===== src/rtl/uart_rx_fsm.sv =====
// uart_rx_fsm: frame sequencer for an oversampled UART receiver.
// The edge/bit counters and the start/parity/stop checkers sit outside this
// block. This FSM runs the counters, strobes the checkers at the last
// oversample of each bit, and flags an accepted frame with data_valid.
//
// state  | meaning
// -------+-------------------------------------------------------------
// IDLE   | line idle, counters held clear, waiting for RX_IN low
// START  | start bit; checked for a glitch at its last oversample
// DATA   | DATA_WIDTH data bits; deserializer strobed once per bit
// PARITY | parity bit (only when latched parity enable is set)
// STOP   | stop bit; stop checker result captured
// DONE   | one cycle; data_valid if no parity/stop error was seen
module uart_rx_fsm #(
    parameter int DATA_WIDTH = 8
) (
    input  logic       CLK,
    input  logic       RST,
    input  logic       RX_IN,
    input  logic       PAR_EN,
    input  logic [5:0] Prescale,
    input  logic [5:0] edge_cnt,
    input  logic [3:0] bit_cnt,
    input  logic       strt_glitch,
    input  logic       par_err,
    input  logic       stp_err,
    output logic       enable,
    output logic       dat_samp_en,
    output logic       deser_en,
    output logic       strt_chk_en,
    output logic       par_chk_en,
    output logic       stp_chk_en,
    output logic       data_valid
);

    localparam logic [2:0] ST_IDLE   = 3'd0;
    localparam logic [2:0] ST_START  = 3'd1;
    localparam logic [2:0] ST_DATA   = 3'd2;
    localparam logic [2:0] ST_PARITY = 3'd3;
    localparam logic [2:0] ST_STOP   = 3'd4;
    localparam logic [2:0] ST_DONE   = 3'd5;

    localparam logic [3:0] LAST_DATA_BIT = 4'(DATA_WIDTH);

    logic [2:0] r_state;
    logic [2:0] w_next_state;
    logic       r_par_en_q;
    logic       r_perr_q;
    logic       r_serr_q;
    logic       w_last;
    logic       w_data_done;
    logic       w_start_entry;

    // Prescale-1 stays 6 bits wide so Prescale=32 compares against 31 exactly.
    assign w_last = (edge_cnt == (Prescale - 6'd1));

    // ">=" rather than "==" so a mid-frame Prescale change that skips past the
    // last data bit still leaves DATA instead of waiting for bit_cnt to wrap.
    assign w_data_done = (bit_cnt >= LAST_DATA_BIT);

    assign w_start_entry = (w_next_state == ST_START) && (r_state != ST_START);

    // Next-state decode; unused encodings fall back to IDLE.
    always_comb begin
        w_next_state = ST_IDLE;
        case (r_state)
            ST_IDLE: begin
                w_next_state = RX_IN ? ST_IDLE : ST_START;
            end
            ST_START: begin
                if (!w_last)
                    w_next_state = ST_START;
                else if (strt_glitch)
                    w_next_state = ST_IDLE;
                else
                    w_next_state = ST_DATA;
            end
            ST_DATA: begin
                if (w_last && w_data_done)
                    w_next_state = r_par_en_q ? ST_PARITY : ST_STOP;
                else
                    w_next_state = ST_DATA;
            end
            ST_PARITY: begin
                w_next_state = w_last ? ST_STOP : ST_PARITY;
            end
            ST_STOP: begin
                w_next_state = w_last ? ST_DONE : ST_STOP;
            end
            ST_DONE: begin
                w_next_state = RX_IN ? ST_IDLE : ST_START;
            end
            default: begin
                w_next_state = ST_IDLE;
            end
        endcase
    end

    // State register.
    always_ff @(posedge CLK or negedge RST) begin
        if (!RST)
            r_state <= ST_IDLE;
        else
            r_state <= w_next_state;
    end

    // Per-frame flags: parity enable frozen at START entry, error flags
    // cleared there and set by the checkers at the last oversample.
    always_ff @(posedge CLK or negedge RST) begin
        if (!RST) begin
            r_par_en_q <= 1'b0;
            r_perr_q   <= 1'b0;
            r_serr_q   <= 1'b0;
        end else if (w_start_entry) begin
            r_par_en_q <= PAR_EN;
            r_perr_q   <= 1'b0;
            r_serr_q   <= 1'b0;
        end else begin
            if ((r_state == ST_PARITY) && w_last && par_err)
                r_perr_q <= 1'b1;
            if ((r_state == ST_STOP) && w_last)
                r_serr_q <= stp_err;
        end
    end

    // Output decode from registered state and counter values only.
    always_comb begin
        enable      = 1'b0;
        dat_samp_en = 1'b0;
        deser_en    = 1'b0;
        strt_chk_en = 1'b0;
        par_chk_en  = 1'b0;
        stp_chk_en  = 1'b0;
        data_valid  = 1'b0;
        case (r_state)
            ST_START: begin
                enable      = 1'b1;
                dat_samp_en = 1'b1;
                strt_chk_en = w_last;
            end
            ST_DATA: begin
                enable      = 1'b1;
                dat_samp_en = 1'b1;
                deser_en    = w_last;
            end
            ST_PARITY: begin
                enable      = 1'b1;
                dat_samp_en = 1'b1;
                par_chk_en  = w_last;
            end
            ST_STOP: begin
                enable      = 1'b1;
                dat_samp_en = 1'b1;
                stp_chk_en  = w_last;
            end
            ST_DONE: begin
                data_valid  = !r_perr_q && !r_serr_q;
            end
            default: begin
                enable      = 1'b0;
            end
        endcase
    end

endmodule


===== config.mk =====
export PLATFORM = ihp-sg13g2
export DESIGN_NAME = uart_rx_fsm
export DESIGN_NICKNAME = d
export VERILOG_FILES = /design/src/rtl/uart_rx_fsm.sv
export SDC_FILE = /design/constraint.sdc
export NUM_CORES = 1
export LEC_CHECK = 0
export BUFFER_PORTS_ARGS = -buffer_cell sg13g2_buf_4
export CAP_MARGIN = 10
export CELL_PAD_IN_SITES_DETAIL_PLACEMENT = 1
export CELL_PAD_IN_SITES_GLOBAL_PLACEMENT = 1
export CORE_AREA = 20 20 83 86
export CTS_BUF_LIST = sg13g2_buf_16
export CTS_CLUSTER_DIAMETER = 80
export DETAILED_ROUTE_END_ITERATION = 8
export DIE_AREA = 0 0 103 106
export PLACE_DENSITY_LB_ADDON = 0.1
export SYNTH_ARGS = -nofsm -noshare
export SYNTH_HDL_FRONTEND = slang
export SYNTH_SLANG_ARGS = --single-unit

===== constraint.sdc =====
create_clock -name CLK -period 1.2 [get_ports CLK]
set_clock_uncertainty 0.15 [all_clocks]
set_input_delay 0.06 -clock CLK [delete_from_list [all_inputs] [get_ports CLK]]
set_output_delay 0.06 -clock CLK [all_outputs]
set_load 0.03 [all_outputs]

== Word-level counts from Yosys, hierarchy flattened ==
Cells that the tools add are included.

* Memory bits (writable): 0
* Latch bits: 0
* Input port bits: 23
* Memories kept: 0
* Logic and storage cells: 45
* ROM bits: 0
* Register bits: 6

* $lt $le $gt $ge: 1
* Multipliers: 0
* Shifts and indexed selects: 0
* Bitwise gates (word level): 0
* Eq/ne operators: 8
* Muxes and demuxes: 18
* Reduce and logical (&&, ||, !) cells: 13
* Add/subtract/negate cells: 1
* Divide/modulo/power cells: 0

{| class="wikitable"
|+ Operators with widths
! cell !! number
|-
| 3-bit case mux with 5 select lines || 1
|-
| 1-bit two-way mux || 12
|-
| 3-bit two-way mux || 3
|-
| 3-bit by 1-bit equality test with 1-bit output, second input constant || 2
|-
| 3-bit by 2-bit equality test with 1-bit output, second input constant || 2
|-
| 3-bit equality test, second input constant || 2
|-
| 6-bit equality test || 1
|-
| 1-bit logical AND || 6
|-
| 6-bit by 1-bit subtractor with 6-bit output, second input constant || 1
|-
| 4-bit >= comparator, second input constant || 1
|-
| 2-bit two-way mux || 2
|-
| 2-bit nonzero test || 2
|-
| 4-bit OR reduction || 1
|-
| 3-bit logical NOT || 1
|-
| 3-bit by 1-bit != test with 1-bit output, second input constant || 1
|-
| 1-bit logical NOT || 2
|-
| 2-bit OR reduction || 1
|}

== Depth between registers and ports, before layout ==
Gate-level depths: netlist (run 1).

* Word-level depth: 8
* Depth in mapped cells: 7
* Depth with buffers taken out: 6

== Least setup slack after synthesis (run 1) ==
OpenSTA, ideal clock, no wires.

* Path kind: input port to flip-flop
* Start: input edge_cnt[5]
* End: register r_serr_q
* Arrival time: 1053 ps
* Stages: 7
* Library setup time: 122 ps
* Setup slack: -124 ps
* Path through: xor2_1 -> mux2_1 -> nand4_1 -> a21o_1 -> buf_4 -> nor3_2 -> mux2_1

* Longest elaborated chain between the ends: 7
* Elaborated cells between the ends (all ways): 12

{| class="wikitable"
|+ Ends and longest elaborated chain
! what !! line !! text
|-
| start, declared || 22 || <nowiki>input logic [5:0] edge_cnt,</nowiki>
|-
| 6-bit equality test (*) || 55 || <nowiki>assign w_last = (edge_cnt == (Prescale - 6'd1));</nowiki>
|-
| 1-bit logical AND || 79 || <nowiki>if (w_last && w_data_done)</nowiki>
|-
| 3-bit two-way mux || 79 ||
|-
| 3-bit case mux with 5 select lines || 66 || <nowiki>case (r_state)</nowiki>
|-
| 3-bit by 1-bit equality test with 1-bit output || 61 || <nowiki>assign w_start_entry = (w_next_state == ST_START) && (r_state != ST_START);</nowiki>
|-
| 1-bit logical AND || 61 ||
|-
| 1-bit two-way mux / 2-bit nonzero test (equally long branches) || - ||
|-
| end signal, assigned || 122 || <nowiki>r_serr_q <= stp_err;</nowiki>
|-
| end, declared || 49 || <nowiki>logic r_serr_q;</nowiki>
|}

Mark *: on every way between the ends. The rest lies on a longest branch, timed or not.
A chain may end at the register's enable or synchronous reset.

== Worst setup path after layout (run 1) ==
* Start: input Prescale[1]
* End: register r_state[1]

* Longest elaborated chain between the ends: 5
* Elaborated cells between the ends (all ways): 7

{| class="wikitable"
|+ Ends and longest elaborated chain
! what !! line !! text
|-
| start, declared || 21 || <nowiki>input logic [5:0] Prescale,</nowiki>
|-
| 6-bit by 1-bit subtractor with 6-bit output (*) || 55 ||
|-
| 6-bit equality test (*) || 55 ||
|-
| 1-bit logical AND || 79 ||
|-
| 3-bit two-way mux || 79 ||
|-
| 3-bit case mux with 5 select lines (*) || 66 ||
|-
| named net w_next_state[1] || 46 || <nowiki>logic [2:0] w_next_state;</nowiki>
|-
| end signal, assigned || 104 || <nowiki>r_state <= w_next_state;</nowiki>
|-
| end, declared || 45 || <nowiki>logic [2:0] r_state;</nowiki>
|}

Mark *: on every way through the listed nets, which the timed path passes. The rest lies on a longest branch.

==> results of run 1 <==
==> layer usage <==
metal	GRT usage	vias to the layer above	share of wire
Metal5	0	-	0
Metal4	0	0	0
Metal1	-	326	-
Metal2	0.0929	241	0.60
Metal3	0.0500	0	0.40
==> metrics by stage <==
stage | instances | hold slack, ns | setup slack [ns] | setup TNS, ns
floorplan | 67 | 0.00701 | -0.0704 | -0.0704
global placement | 99 | 0.0924 | -0.0506 | -0.240
detailed placement | 99 | 0.0913 | -0.0736 | -0.324
CTS | 109 | 0.0153 | -0.0101 | -0.0101
global route | 110 | 0.0202 | -0.0759 | -0.339
finish | 110 | 0.0155 | -0.0151 | -0.0245
==> power by group through the flow <==
stage | clock [mW] | combinational (mW) | sequential (mW)
floorplan | 0 | 0.154 | 0.371
global placement | 0 | 0.289 | 0.372
detailed placement | 0 | 0.290 | 0.374
CTS | 0.443 | 0.305 | 0.372
global route | 0.453 | 0.354 | 0.379
finish | 0.438 | 0.322 | 0.373
==> cells by family after synthesis <==
group,after synthesis
compound gates,13
mux,3
buf+inv,8
flops,6
xor+xnor,3
simple gates,34
==> layout by cell type (no fill, tap or decap), drive strengths merged <==
| cell type | count |
|---|---|
| a21o | 2 |
| or2 | 1 |
| buf | 41 |
| a221oi | 1 |
| inv | 6 |
| nor2 | 4 |
| nand3b | 1 |
| mux2 | 3 |
| a21oi | 2 |
| xor2 | 1 |
| nand2 | 8 |
| dlygate4sd3 | 4 |
| xnor2 | 2 |
| nand4 | 2 |
| o21ai | 8 |
| or4 | 1 |
| dfrbpq | 6 |
| nor2b | 3 |
| and2 | 2 |
| nor3 | 6 |
| nor4 | 2 |
| nand2b | 3 |
| or3 | 1 |
==> cell type report <==
cell class | count | share of cell area
repair buffers | 42 | 0.380
clock buffers | 3 | 0.0801
multi-input cells | 53 | 0.347
inverters | 6 | 0.0192
flip-flops and latches | 6 | 0.173
==> worst max-delay path by stage <==
stage	start	end	slack, ns
after floorplan	edge_cnt[5]	r_serr_q$_DFFE_PN0P_	-0.07
after global placement	Prescale[1]	par_chk_en	-0.05
after detailed placement	edge_cnt[5]	par_chk_en	-0.07
after CTS	Prescale[0]	par_chk_en	-0.01
after global routing	edge_cnt[2]	r_state[2]$_DFF_PN0_	-0.08
final	Prescale[1]	r_state[1]$_DFF_PN0_	-0.02
==> timing repair <==
action,4_1_cts,5_1_grt
cloned,0,0
setup buffers,3,1
pin swaps,2,5
hold endpoints to repair,4,0
hold buffers,4,0
gates resized for setup,2,17
setup endpoints to repair,3,7
==> registers in the layout, indices dropped and copies added (netlist names) <==
register	cells
r_par_en_q	1
r_state	3
r_serr_q	1
r_perr_q	1
==> critical path: cells and delay by family <==
| kind | cells | cell delay [ns] |
|---|---|---|
| and+or+nand+nor | 3 | 0.43 |
| AOI/OAI and AO/OA | 3 | 0.34 |
| buffers and inverters | 3 | 0.22 |
==> impl_table.tex, run 1 <==
\begin{tabular}{lr}
\hline
Metric & Value \\
\hline
\multicolumn{2}{l}{\textbf{Synthesis}} \\
\quad Synthesized-area fraction occupied by xor and xnor cells & 0.0488 \\
\quad Most frequent cells after synthesis & sg13g2\_nand2\_1, sg13g2\_o21ai\_1, sg13g2\_dfrbpq\_1, sg13g2\_inv\_1, sg13g2\_nor3\_1 \\
\quad Mapped Nets & 90 \\
\quad Fraction of synthesized area in multiplexers & 0.0610 \\
\quad Number of storage elements in the synthesis netlist & 6 \\
\quad Sequential element share of the synthesized area & 0.329 \\
\quad Syn Area/Cell & between 10 and 15 um2 \\
\quad Dominant combinational cell family by area after synthesis & simple AND/OR/NAND/NOR gates \\
\quad Number of cells produced by synthesis & 67 \\
\quad Area fraction of the dominant cell type after synthesis & 0.329 \\
\quad Compound-Gate Fraction of Synth Area & 0.146 \\
\quad Main flop type after synthesis & sg13g2\_dfrbpq\_1 \\
\quad Cell area after synthesis & 893 um2 \\
\quad Library cell occupying the most area in the post-synthesis netlist & sg13g2\_dfrbpq\_1 \\
\quad Unique masters post-synth & 24 \\
\quad Area contributors post-synth & sg13g2\_dfrbpq\_1, sg13g2\_o21ai\_1, sg13g2\_nand2\_1 \\
\quad Area fraction in and, or, nand and nor cells after synthesis & 0.354 \\
\quad Number of warnings reported in the yosys synthesis log & 1 \\
\multicolumn{2}{l}{\textbf{Power}} \\
\quad Overall Power & between 1 and 1.5 mW \\
\quad Switch Pwr & around 270 uW \\
\quad Sequential power share & 0.329 \\
\quad Switching portion of total power & 0.241 \\
\quad Worst voltage drop across the vdd grid & 8.30 mV \\
\quad Cell Int Power & 860 uW \\
\quad Cell area power density & 667 nW/um2 \\
\quad Portion of total power attributed to combinational logic & 0.284 \\
\quad Leakage power total & 139 nW \\
\quad Relative contribution of the clock network to total power & 0.387 \\
\multicolumn{2}{l}{\textbf{STA}} \\
\quad Worst slew margin & 0.912 \\
\quad Setup violation total in the final timing report & 2 \\
\quad Setup repair after global routing missed its margin & yes \\
\quad Total count of hold-check failures in the final report & 0 \\
\quad Final Critical Period & approximately 1.2 ns \\
\quad PnR worst setup slack & -0.0151 ns \\
\quad Transition time at the pin with the least slew margin & 0.220 ns \\
\quad Highest Clock Rate & 0.823 GHz \\
\quad Ratio of final minimum period to clock period & 1.01 \\
\quad Pins over their fanout limit & 0 \\
\quad Final Max Tran Viols & 0 \\
\multicolumn{2}{l}{\textbf{Route}} \\
\quad DR WL/cell & about 23 um \\
\quad Post-DRT Antenna Nets & 0 \\
\quad DRT Wirelength & $\sim$2600 um \\
\quad Routed length on Metal3 & slightly above 1000 um \\
\quad Metal4 routed WL & 0 um \\
\quad Residual DRC & 0 \\
\quad Pre-antenna DRT Iters & 2 \\
\quad Vias per inst & between 5 and 6 \\
\quad Routed length on Metal2 & about 1500 um \\
\quad Detailed-route via count & 567 \\
\quad Starting DRT DRC Count & 15 \\
\multicolumn{2}{l}{\textbf{Global route}} \\
\quad Pin count of the biggest net entering global routing & 9 \\
\quad Via count of the first global-routing pass & around 670 \\
\quad Number of antenna violations at the first check in global routing & 0 \\
\quad Combined global-route utilization of all metal layers & 0.0341 \\
\quad Aggregate global routing overflow & 0 \\
\quad Wire length of the first global-routing pass & 4100 um \\
\multicolumn{2}{l}{\textbf{Die}} \\
\quad Total core area & 3770 um2 \\
\quad Total Die Area & 10900 um2 \\
\quad Tap Count & 0 \\
\quad Die Span X & 103 um \\
\quad Top Ports & 30 \\
\quad Number of standard-cell rows in the floorplan & 16 \\
\quad Initial Util & 0.237 \\
\quad Chip Height & 106 um \\
\multicolumn{2}{l}{\textbf{Layout}} \\
\quad Total area of multi-input combinational cells & 590 um2 \\
\quad Layout area overhead & 90.2\% \\
\quad Post-route core utilization & 0.450 \\
\quad Share of layout cells above drive strength 1 & 0.382 \\
\quad Count of inserted antenna diode cells & 0 \\
\quad Post-layout net count & 135 \\
\quad Total of fill cells in the finished design & $\sim$260 \\
\quad Final design instance area without fill & roughly 1700 um2 \\
\quad Sequential Area & 294 um2 \\
\multicolumn{2}{l}{\textbf{Worst setup path}} \\
\quad Cell with the most instances on the worst path & sg13g2\_buf\_8 \\
\quad Type of the worst setup path & in2reg \\
\quad Startpoint of the worst-slack reg-to-reg timing path & r\_state[1]\$\_DFF\_PN0\_ \\
\quad Logic depth of the worst register-to-register path & 6 \\
\quad Crit end category & flop \\
\quad Maximum fanout encountered on the critical timing path & 4 \\
\quad Arrival time of data at the critical path endpoint & 1.06 ns \\
\quad Cell with the largest stage delay on the worst path & sg13g2\_or4\_1 \\
\quad Cells along the critical path & buf\_4 > or2\_1 > o21ai\_1 > nand4\_1 > a21o\_2 > buf\_8 > buf\_8 > or4\_1 > a21oi\_2 \\
\quad Reg-to-Reg End & r\_state[0]\$\_DFF\_PN0\_ \\
\quad Data required time of the worst path & 1.04 ns \\
\quad Register-to-register path setup slack & 0.10 ns \\
\quad Worst stage delay on the critical path & about 0.19 ns \\
\quad Startpoint type of the worst setup path & input pin \\
\multicolumn{2}{l}{\textbf{Min path}} \\
\quad Hold worst-path end & r\_state[1]\$\_DFF\_PN0\_ \\
\quad Worst Min Path Start & strt\_glitch \\
\quad Hold-critical path depth & 3 \\
\quad Min-Delay Path Class & in2reg \\
\multicolumn{2}{l}{\textbf{Place}} \\
\quad Placed Instance Area & roughly 1300 um2 \\
\quad Routability congestion estimate & 0.504 \\
\quad Port Buffers & 26 \\
\quad Total half-perimeter wirelength after legalization and detailed placement & 2080 um \\
\multicolumn{2}{l}{\textbf{Clock network}} \\
\quad Total number of clock tree sinks & 6 \\
\quad Number of levels the H-tree was split into & 1 \\
\quad Number of buffers on the longest clock path & 2 \\
\quad CTS tree & built \\
\quad Root buf cell & sg13g2\_buf\_16 \\
\quad Clk slew on worst S/H paths & 0.02 ns \\
\quad Later-pin clock latency in the skew report & about 0.12 ns \\
\quad Num CTS Buffers & 3 \\
\multicolumn{2}{l}{\textbf{Run}} \\
\quad Number of violations of the max-capacitance limit & 0 \\
\multicolumn{2}{l}{\textbf{Run status}} \\
\quad Status & complete, but fails checks \\
\quad Failing checks & setup timing \\
\hline
\end{tabular}
No activity file was read; power rests on OpenSTA's default activity.
==> run 2, diff against run 1 <==
==> constraint.sdc (replaced) <==
create_clock -name CLK -period 1.44 [get_ports CLK]
set_clock_uncertainty 0.15 [all_clocks]
set_input_delay 0.072 -clock CLK [delete_from_list [all_inputs] [get_ports CLK]]
set_output_delay 0.072 -clock CLK [all_outputs]
set_load 0.03 [all_outputs]
==> run 2 against run 1 <==
Compared with the run above:
- the flow now finishes without violations
- core utilization decreased by 7.2 points
- sequential power is 18% lower
- total power is 20% lower
- setup slack better by 0.17 ns
- combinational power decreased by 28%
- sequential share of layout area increased by 3.3 points
- global-route usage fell by 0.27 points
- final cell count decreased by 12%
- critical path type is now in2out
- critical endpoint is now par_chk_en
- highest routed layer unchanged
==> impl_table.tex, run 2 (synthesis results as in run 1) <==
\begin{tabular}{lr}
\hline
Metric & Value \\
\hline
\multicolumn{2}{l}{\textbf{Clock network}} \\
\quad CTS tree & built \\
\quad Clk slew on worst S/H paths & 0.02 ns \\
\quad Root buf cell & sg13g2\_buf\_16 \\
\quad Setup fix buffers added after clock tree synthesis & 0 \\
\quad Number of levels the H-tree was split into & 1 \\
\quad Num CTS Buffers & 3 \\
\quad Total number of clock tree sinks & 6 \\
\quad Number of buffers on the longest clock path & 2 \\
\quad Later-pin clock latency in the skew report & 0.12 ns \\
\multicolumn{2}{l}{\textbf{STA}} \\
\quad Final Max Tran Viols & 0 \\
\quad Setup repair after global routing missed its margin & no \\
\quad PnR worst setup slack & 0.152 ns \\
\quad Highest Clock Rate & between 0.7 and 0.8 GHz \\
\quad Total count of hold-check failures in the final report & 0 \\
\quad Final Critical Period & 1.29 ns \\
\quad Summed negative setup slack over all endpoints & 0 ns \\
\quad Hold Worst Slack & about 0.0074 ns \\
\quad Worst slew margin & 0.904 \\
\quad Transition time at the pin with the least slew margin & roughly 0.24 ns \\
\quad Setup violation total in the final timing report & 0 \\
\quad Ratio of final minimum period to clock period & 0.894 \\
\quad Pins over their fanout limit & 0 \\
\multicolumn{2}{l}{\textbf{Place}} \\
\quad DP Worst Slack & 0.113 ns \\
\quad Routability congestion estimate & approximately 0.5 \\
\quad Total half-perimeter wirelength after legalization and detailed placement & 1970 um \\
\quad Port Buffers & 26 \\
\multicolumn{2}{l}{\textbf{Layout}} \\
\quad Count of inserted antenna diode cells & 0 \\
\quad Total of fill cells in the finished design & 269 \\
\quad Post-layout net count & 122 \\
\quad Layout area overhead & 59.8\% \\
\quad Number of flip-flops under the largest register name & 3 \\
\quad Largest Register & r\_state \\
\quad Most common library cell in the layout ignoring fill and taps & sg13g2\_buf\_4 \\
\quad Share of layout cells above drive strength 1 & 0.330 \\
\quad Most frequent cells in the layout & sg13g2\_buf\_4, sg13g2\_nand2\_1, sg13g2\_o21ai\_1 \\
\multicolumn{2}{l}{\textbf{Worst setup path}} \\
\quad Arrival time of data at the critical path endpoint & roughly 1.1 ns \\
\quad Startpoint type of the worst setup path & input pin \\
\quad Cell type group with the largest total delay on the critical path & simple AND/OR/NAND/NOR gates \\
\quad Maximum fanout encountered on the critical timing path & 8 \\
\quad Type of the worst setup path & in2out \\
\quad Crit end category & primary output \\
\quad Register-to-register path setup slack & about 0.37 ns \\
\quad Data required time of the worst path & around 1.2 ns \\
\quad Cell with the largest stage delay on the worst path & sg13g2\_a21o\_2 \\
\quad Worst Path Buf+Inv & 2 \\
\quad Cells along the critical path & buf\_4 > xor2\_1 > mux2\_1 > nand4\_1 > a21o\_2 > nand2b\_1 > nor2\_1 > buf\_4 \\
\quad Cell with the most instances on the worst path & sg13g2\_buf\_4 \\
\quad Worst stage delay on the critical path & 0.21 ns \\
\multicolumn{2}{l}{\textbf{Global route}} \\
\quad Aggregate global routing overflow & 0 \\
\quad Wire length of the first global-routing pass & between 3000 and 4000 um \\
\quad Via count of the first global-routing pass & 615 \\
\quad Combined global-route utilization of all metal layers & 0.0314 \\
\quad Pin count of the biggest net entering global routing & 9 \\
\quad Number of antenna violations at the first check in global routing & 0 \\
\multicolumn{2}{l}{\textbf{Die}} \\
\quad Number of standard-cell rows in the floorplan & 16 \\
\quad Total core area & 3770 um2 \\
\quad Chip Height & 106 um \\
\quad Initial Util & 0.237 \\
\quad Die Span X & roughly 100 um \\
\quad Tap Count & 0 \\
\quad Total Die Area & 10900 um2 \\
\quad Top Ports & 30 \\
\multicolumn{2}{l}{\textbf{Route}} \\
\quad Pre-antenna DRT Iters & 3 \\
\quad DRT Wirelength & 2260 um \\
\quad Starting DRT DRC Count & 8 \\
\quad Vias per inst & 5.34 \\
\quad Post-DRT Antenna Nets & 0 \\
\quad DR WL/cell & 23.2 um \\
\quad Residual DRC & 0 \\
\quad Detailed-route via count & 518 \\
\multicolumn{2}{l}{\textbf{Power}} \\
\quad Cell area power density & between 600 and 700 nW/um2 \\
\quad Leakage power total & 152 nW \\
\quad Overall Power & 905 uW \\
\quad Worst voltage drop across the vdd grid & 1.64 mV \\
\multicolumn{2}{l}{\textbf{Run status}} \\
\quad Status & finished clean \\
\multicolumn{2}{l}{\textbf{Run}} \\
\quad Number of violations of the max-capacitance limit & 0 \\
\multicolumn{2}{l}{\textbf{Min path}} \\
\quad Min-Delay Path Class & in2async \\
\hline
\end{tabular}
-- run 2: where the power goes --
part / internal, mW / total [mW] / switching, mW
Clock: 0.302 / 0.368 / 0.0660
Combinational: 0.109 / 0.231 / 0.122
Sequential: 0.281 / 0.305 / 0.0239
Total: 0.692 / 0.905 / 0.212
-- run 2: path summary, 6_finish.rpt --
kind,depth (start not counted),endpoint,startpoint
worst min register to register,2,r_perr_q$_DFFE_PN0P_,r_perr_q$_DFFE_PN0P_
max in group asynchronous,1,r_par_en_q$_DFFE_PN0P_,RST
min in group CLK,2,r_serr_q$_DFFE_PN0P_,stp_err
worst max register to register,6,r_serr_q$_DFFE_PN0P_,r_state[0]$_DFF_PN0_
worst min-delay path,1,r_state[0]$_DFF_PN0_,RST
worst max-delay path,8,par_chk_en,edge_cnt[5]
-- run 2: cell type report --
cell class | count | area (um2) | area share
Inverter | 6 | 32.7 | 0.0229
Multi-Input combinational cell | 53 | 546 | 0.383
Clock buffer | 3 | 136 | 0.0954
Sequential cell | 6 | 294 | 0.206
Timing Repair Buffer | 29 | 417 | 0.293
-- run 2: worst reg2reg max path: cells and delay by family (launching register included) --
kind / cells / stage delay [ns]
and+or+nand+nor: 3 / 0.30
AOI/OAI and AO/OA: 1 / 0.16
DFF: 1 / 0.17
muxes: 1 / 0.11
buffers and inverters: 1 / 0.07
-- run 2: timing repair --
item / 4_1_cts / 5_1_grt
setup endpoints to repair: 0 / 1
endpoints found under the hold margin: 2 / 0
resized for setup: 0 / 1
hold buffers: 2 / 0
-- run 2: per-layer routing --
metal   routed length (um)  vias to the layer above  track usage  share of wire
Metal3                 987                        0       0.0507           0.44
Metal2                1270                      222       0.0791           0.56
Metal1                   -                      296            -              -
Metal4                   0                        0            0              0
Metal5                   0                        -            0              0
-- run 2: metrics by stage --
step	cell area, um2	util	cells
after floorplan	893	-	67
after global placement	1260	0.333	92
after detailed placement	1260	0.333	92
after CTS	1420	0.377	97
after global routing	1430	0.378	97
final	1430	0.378	97
==> run 3, diff against run 2 <==
--- a/config.mk
+++ b/config.mk
@@ -5,6 +5,7 @@
 export SDC_FILE = /design/constraint.sdc
 export NUM_CORES = 1
 export LEC_CHECK = 0
+export ABC_AREA = 1
 export BUFFER_PORTS_ARGS = -buffer_cell sg13g2_buf_4
 export CAP_MARGIN = 10
 export CELL_PAD_IN_SITES_DETAIL_PLACEMENT = 1
==> run 3 against run 2 <==
Compared with the run above:
- fmax increased by 9.8%
- via count increased by 28%
- cell area increased by 17%
- routed wire length increased by 17%
- critical path type unchanged
- critical path depth increased by 1
- core utilization increased by 6.3 points
- clock power about the same
- first-iteration DRC count increased to 2.8 times the previous value
==> impl_table.tex, run 3 <==
\begin{tabular}{lr}
\hline
Metric & Value \\
\hline
\multicolumn{2}{l}{\textbf{Run status}} \\
\quad Status & finished clean \\
\multicolumn{2}{l}{\textbf{Layout}} \\
\quad Layout area overhead & 48.9\% \\
\quad Most common library cell in the layout ignoring fill and taps & sg13g2\_buf\_4 \\
\quad Final design instance area without fill & 1660 um2 \\
\quad Share of layout cells above drive strength 1 & 0.336 \\
\quad Largest Register & r\_state \\
\quad Most frequent cells in the layout & sg13g2\_buf\_4, sg13g2\_nand2\_1, sg13g2\_inv\_1 \\
\quad Number of flip-flops under the largest register name & 3 \\
\quad Post-layout net count & 156 \\
\quad Count of inserted antenna diode cells & 0 \\
\multicolumn{2}{l}{\textbf{Worst setup path}} \\
\quad Startpoint type of the worst setup path & input pin \\
\quad Data required time of the worst path & $\sim$1.2 ns \\
\quad Register-to-register path setup slack & 0.33 ns \\
\quad Maximum fanout encountered on the critical timing path & 4 \\
\quad Type of the worst setup path & in2out \\
\quad Arrival time of data at the critical path endpoint & around 0.95 ns \\
\quad Crit end category & primary output \\
\multicolumn{2}{l}{\textbf{Clock network}} \\
\quad Setup fix buffers added after clock tree synthesis & 0 \\
\quad Number of buffers on the longest clock path & 2 \\
\quad Later-pin clock latency in the skew report & 0.12 ns \\
\quad CTS tree & built \\
\quad Number of levels the H-tree was split into & 1 \\
\quad Clk slew on worst S/H paths & 0.02 ns \\
\quad Root buf cell & sg13g2\_buf\_16 \\
\quad CTS resizes & 0 \\
\quad Total number of clock tree sinks & 6 \\
\quad Num CTS Buffers & 3 \\
\multicolumn{2}{l}{\textbf{Power}} \\
\quad Cell area power density & 547 nW/um2 \\
\quad Worst voltage drop across the vdd grid & $\sim$11 mV \\
\quad Leakage power total & $\sim$130 nW \\
\quad Switch Pwr & 211 uW \\
\quad Relative contribution of the clock network to total power & 0.408 \\
\quad Overall Power & 910 uW \\
\quad Portion of total power attributed to combinational logic & 0.262 \\
\quad Sequential power share & 0.330 \\
\quad Cell Int Power & 699 uW \\
\quad Switching portion of total power & 0.232 \\
\multicolumn{2}{l}{\textbf{STA}} \\
\quad Summed negative setup slack over all endpoints & 0 ns \\
\quad Setup violation total in the final timing report & 0 \\
\quad Final Max Tran Viols & 0 \\
\quad Hold Worst Slack & between 0.005 and 0.006 ns \\
\quad Pins over their fanout limit & 0 \\
\quad Final Critical Period & $\sim$1.2 ns \\
\quad Setup repair after global routing missed its margin & no \\
\quad Highest Clock Rate & 0.853 GHz \\
\quad PnR worst setup slack & roughly 0.27 ns \\
\quad Ratio of final minimum period to clock period & 0.814 \\
\quad Transition time at the pin with the least slew margin & between 0.2 and 0.3 ns \\
\quad Total count of hold-check failures in the final report & 0 \\
\quad Worst slew margin & 0.897 \\
\multicolumn{2}{l}{\textbf{Run}} \\
\quad Number of violations of the max-capacitance limit & 0 \\
\multicolumn{2}{l}{\textbf{Die}} \\
\quad Chip Height & 106 um \\
\quad Total core area & 3770 um2 \\
\quad Number of standard-cell rows in the floorplan & 16 \\
\quad Die Span X & 103 um \\
\quad Total Die Area & around 11000 um2 \\
\quad Tap Count & 0 \\
\quad Initial Util & 0.296 \\
\quad Top Ports & 30 \\
\multicolumn{2}{l}{\textbf{Global route}} \\
\quad Number of antenna violations at the first check in global routing & 0 \\
\quad Aggregate global routing overflow & 0 \\
\quad Pin count of the biggest net entering global routing & 7 \\
\quad Combined global-route utilization of all metal layers & 0.0381 \\
\quad Via count of the first global-routing pass & $\sim$750 \\
\quad Wire length of the first global-routing pass & 4430 um \\
\multicolumn{2}{l}{\textbf{Synthesis}} \\
\quad Number of storage elements in the synthesis netlist & 6 \\
\quad Number of cells produced by synthesis & 100 \\
\quad Sequential element share of the synthesized area & 0.263 \\
\quad Area fraction of the dominant cell type after synthesis & 0.263 \\
\quad Syn Area/Cell & between 10 and 15 um2 \\
\quad Compound-Gate Fraction of Synth Area & 0.0244 \\
\quad Main flop type after synthesis & sg13g2\_dfrbpq\_1 \\
\quad Library cell occupying the most area in the post-synthesis netlist & sg13g2\_dfrbpq\_1 \\
\quad Fraction of synthesized area in multiplexers & 0.0162 \\
\quad Number of warnings reported in the yosys synthesis log & 1 \\
\quad Most frequent cells after synthesis & sg13g2\_nand2\_1, sg13g2\_inv\_1, sg13g2\_nor2\_1 \\
\quad Count leader, synth & sg13g2\_nand2\_1 \\
\quad Mapped Nets & 123 \\
\quad Cell area after synthesis & around 1100 um2 \\
\quad Unique masters post-synth & 20 \\
\quad Dominant combinational cell family by area after synthesis & simple AND/OR/NAND/NOR gates \\
\quad Area fraction in and, or, nand and nor cells after synthesis & 0.539 \\
\quad Area contributors post-synth & sg13g2\_dfrbpq\_1, sg13g2\_nand2\_1, sg13g2\_inv\_1 \\
\quad Synthesized-area fraction occupied by xor and xnor cells & 0.0779 \\
\multicolumn{2}{l}{\textbf{Place}} \\
\quad DP Worst Slack & 0.229 ns \\
\quad Total half-perimeter wirelength after legalization and detailed placement & 2340 um \\
\quad Placed Instance Area & 1500 um2 \\
\quad Routability congestion estimate & approximately 0.51 \\
\quad Port Buffers & 26 \\
\multicolumn{2}{l}{\textbf{Route}} \\
\quad Pre-antenna DRT Iters & 2 \\
\quad Vias per inst & 5.06 \\
\quad DR WL/cell & 20.2 um \\
\quad Detailed-route via count & 663 \\
\quad Starting DRT DRC Count & 22 \\
\quad Residual DRC & 0 \\
\quad Post-DRT Antenna Nets & 0 \\
\quad DRT Wirelength & 2650 um \\
\multicolumn{2}{l}{\textbf{Min path}} \\
\quad Min-Delay Path Class & in2async \\
\hline
\end{tabular}
[run 3: cell types whose count changed in the layout (fill, tap and decap cells not counted), moves of 7 or more]
cell / delta
sg13g2_nand2_1: +13
sg13g2_nand3_1: +8
sg13g2_nor2_1: +7
sg13g2_inv_1: +9
[run 3: logic make-up (layout without fill, tap and decap cells)]
| kind of cell | count (synthesis) | after routing |
|---|---|---|
| DFF | 6 | 6 |
| muxes | 1 | 1 |
| xor gates and xnor gates | 6 | 6 |
| AOI/OAI and AO/OA | 3 | 3 |
| and+or+nand+nor | 68 | 68 |
| buffers and inverters | 16 | 47 |
[run 3: path summary, 6_finish.rpt]
check                                              end                  from  cells past startpoint
worst min-delay path              r_serr_q$_DFFE_PN0P_                   RST                      1
max in group asynchronous         r_perr_q$_DFFE_PN0P_                   RST                      1
worst max register to register  r_par_en_q$_DFFE_PN0P_  r_state[0]$_DFF_PN0_                      5
min in group CLK                  r_perr_q$_DFFE_PN0P_               par_err                      3
worst min register to register    r_serr_q$_DFFE_PN0P_  r_serr_q$_DFFE_PN0P_                      2
worst max-delay path                        stp_chk_en           Prescale[1]                      9
[run 3: power by group through the flow]
stage | Sequential, mW | Combinational [mW] | Clock, mW
floorplan | 0.295 | 0.152 | 0
global placement | 0.302 | 0.238 | 0
detailed placement | 0.302 | 0.240 | 0
CTS | 0.301 | 0.245 | 0.375
global route | 0.305 | 0.266 | 0.386
finish | 0.300 | 0.239 | 0.371
[run 3: area by class of cell]
class	instances	area (um2)
fillers	290	2110
multi-input cells	78	735
repair buffers	29	417
flip-flops and latches	6	294
clock buffers	3	136
inverters	15	81.6
[run 3: metrics by stage]
step | utilization | instances
final | 0.441 | 131
after global routing | 0.441 | 131
after CTS | 0.441 | 131
after detailed placement | 0.396 | 126
after global placement | 0.396 | 126
after floorplan | - | 100
[run 3: critical path, stage by stage]
cell and delay [ns]:
sg13g2_buf_4 0.07, sg13g2_nor2_2 0.07, sg13g2_nand3_1 0.12, sg13g2_nor2_1 0.11, sg13g2_nor2_1 0.07, sg13g2_nand2_1 0.05
sg13g2_nand2_2 0.08, sg13g2_nor3_2 0.14, sg13g2_buf_4 0.15
[run 3: repair_timing]
item,in CTS,in global routing
hold buffers,2,0
setup endpoints to repair,0,0
hold endpoints to repair,2,0
[run 3: routing by layer]
layer,part of all wire,vias up,routed length (um),GRT usage
Metal2,0.50,284,1320,0.0943
Metal4,0,0,0,0
Metal5,0,-,0,0
Metal3,0.50,0,1330,0.0625
Metal1,-,379,-,-
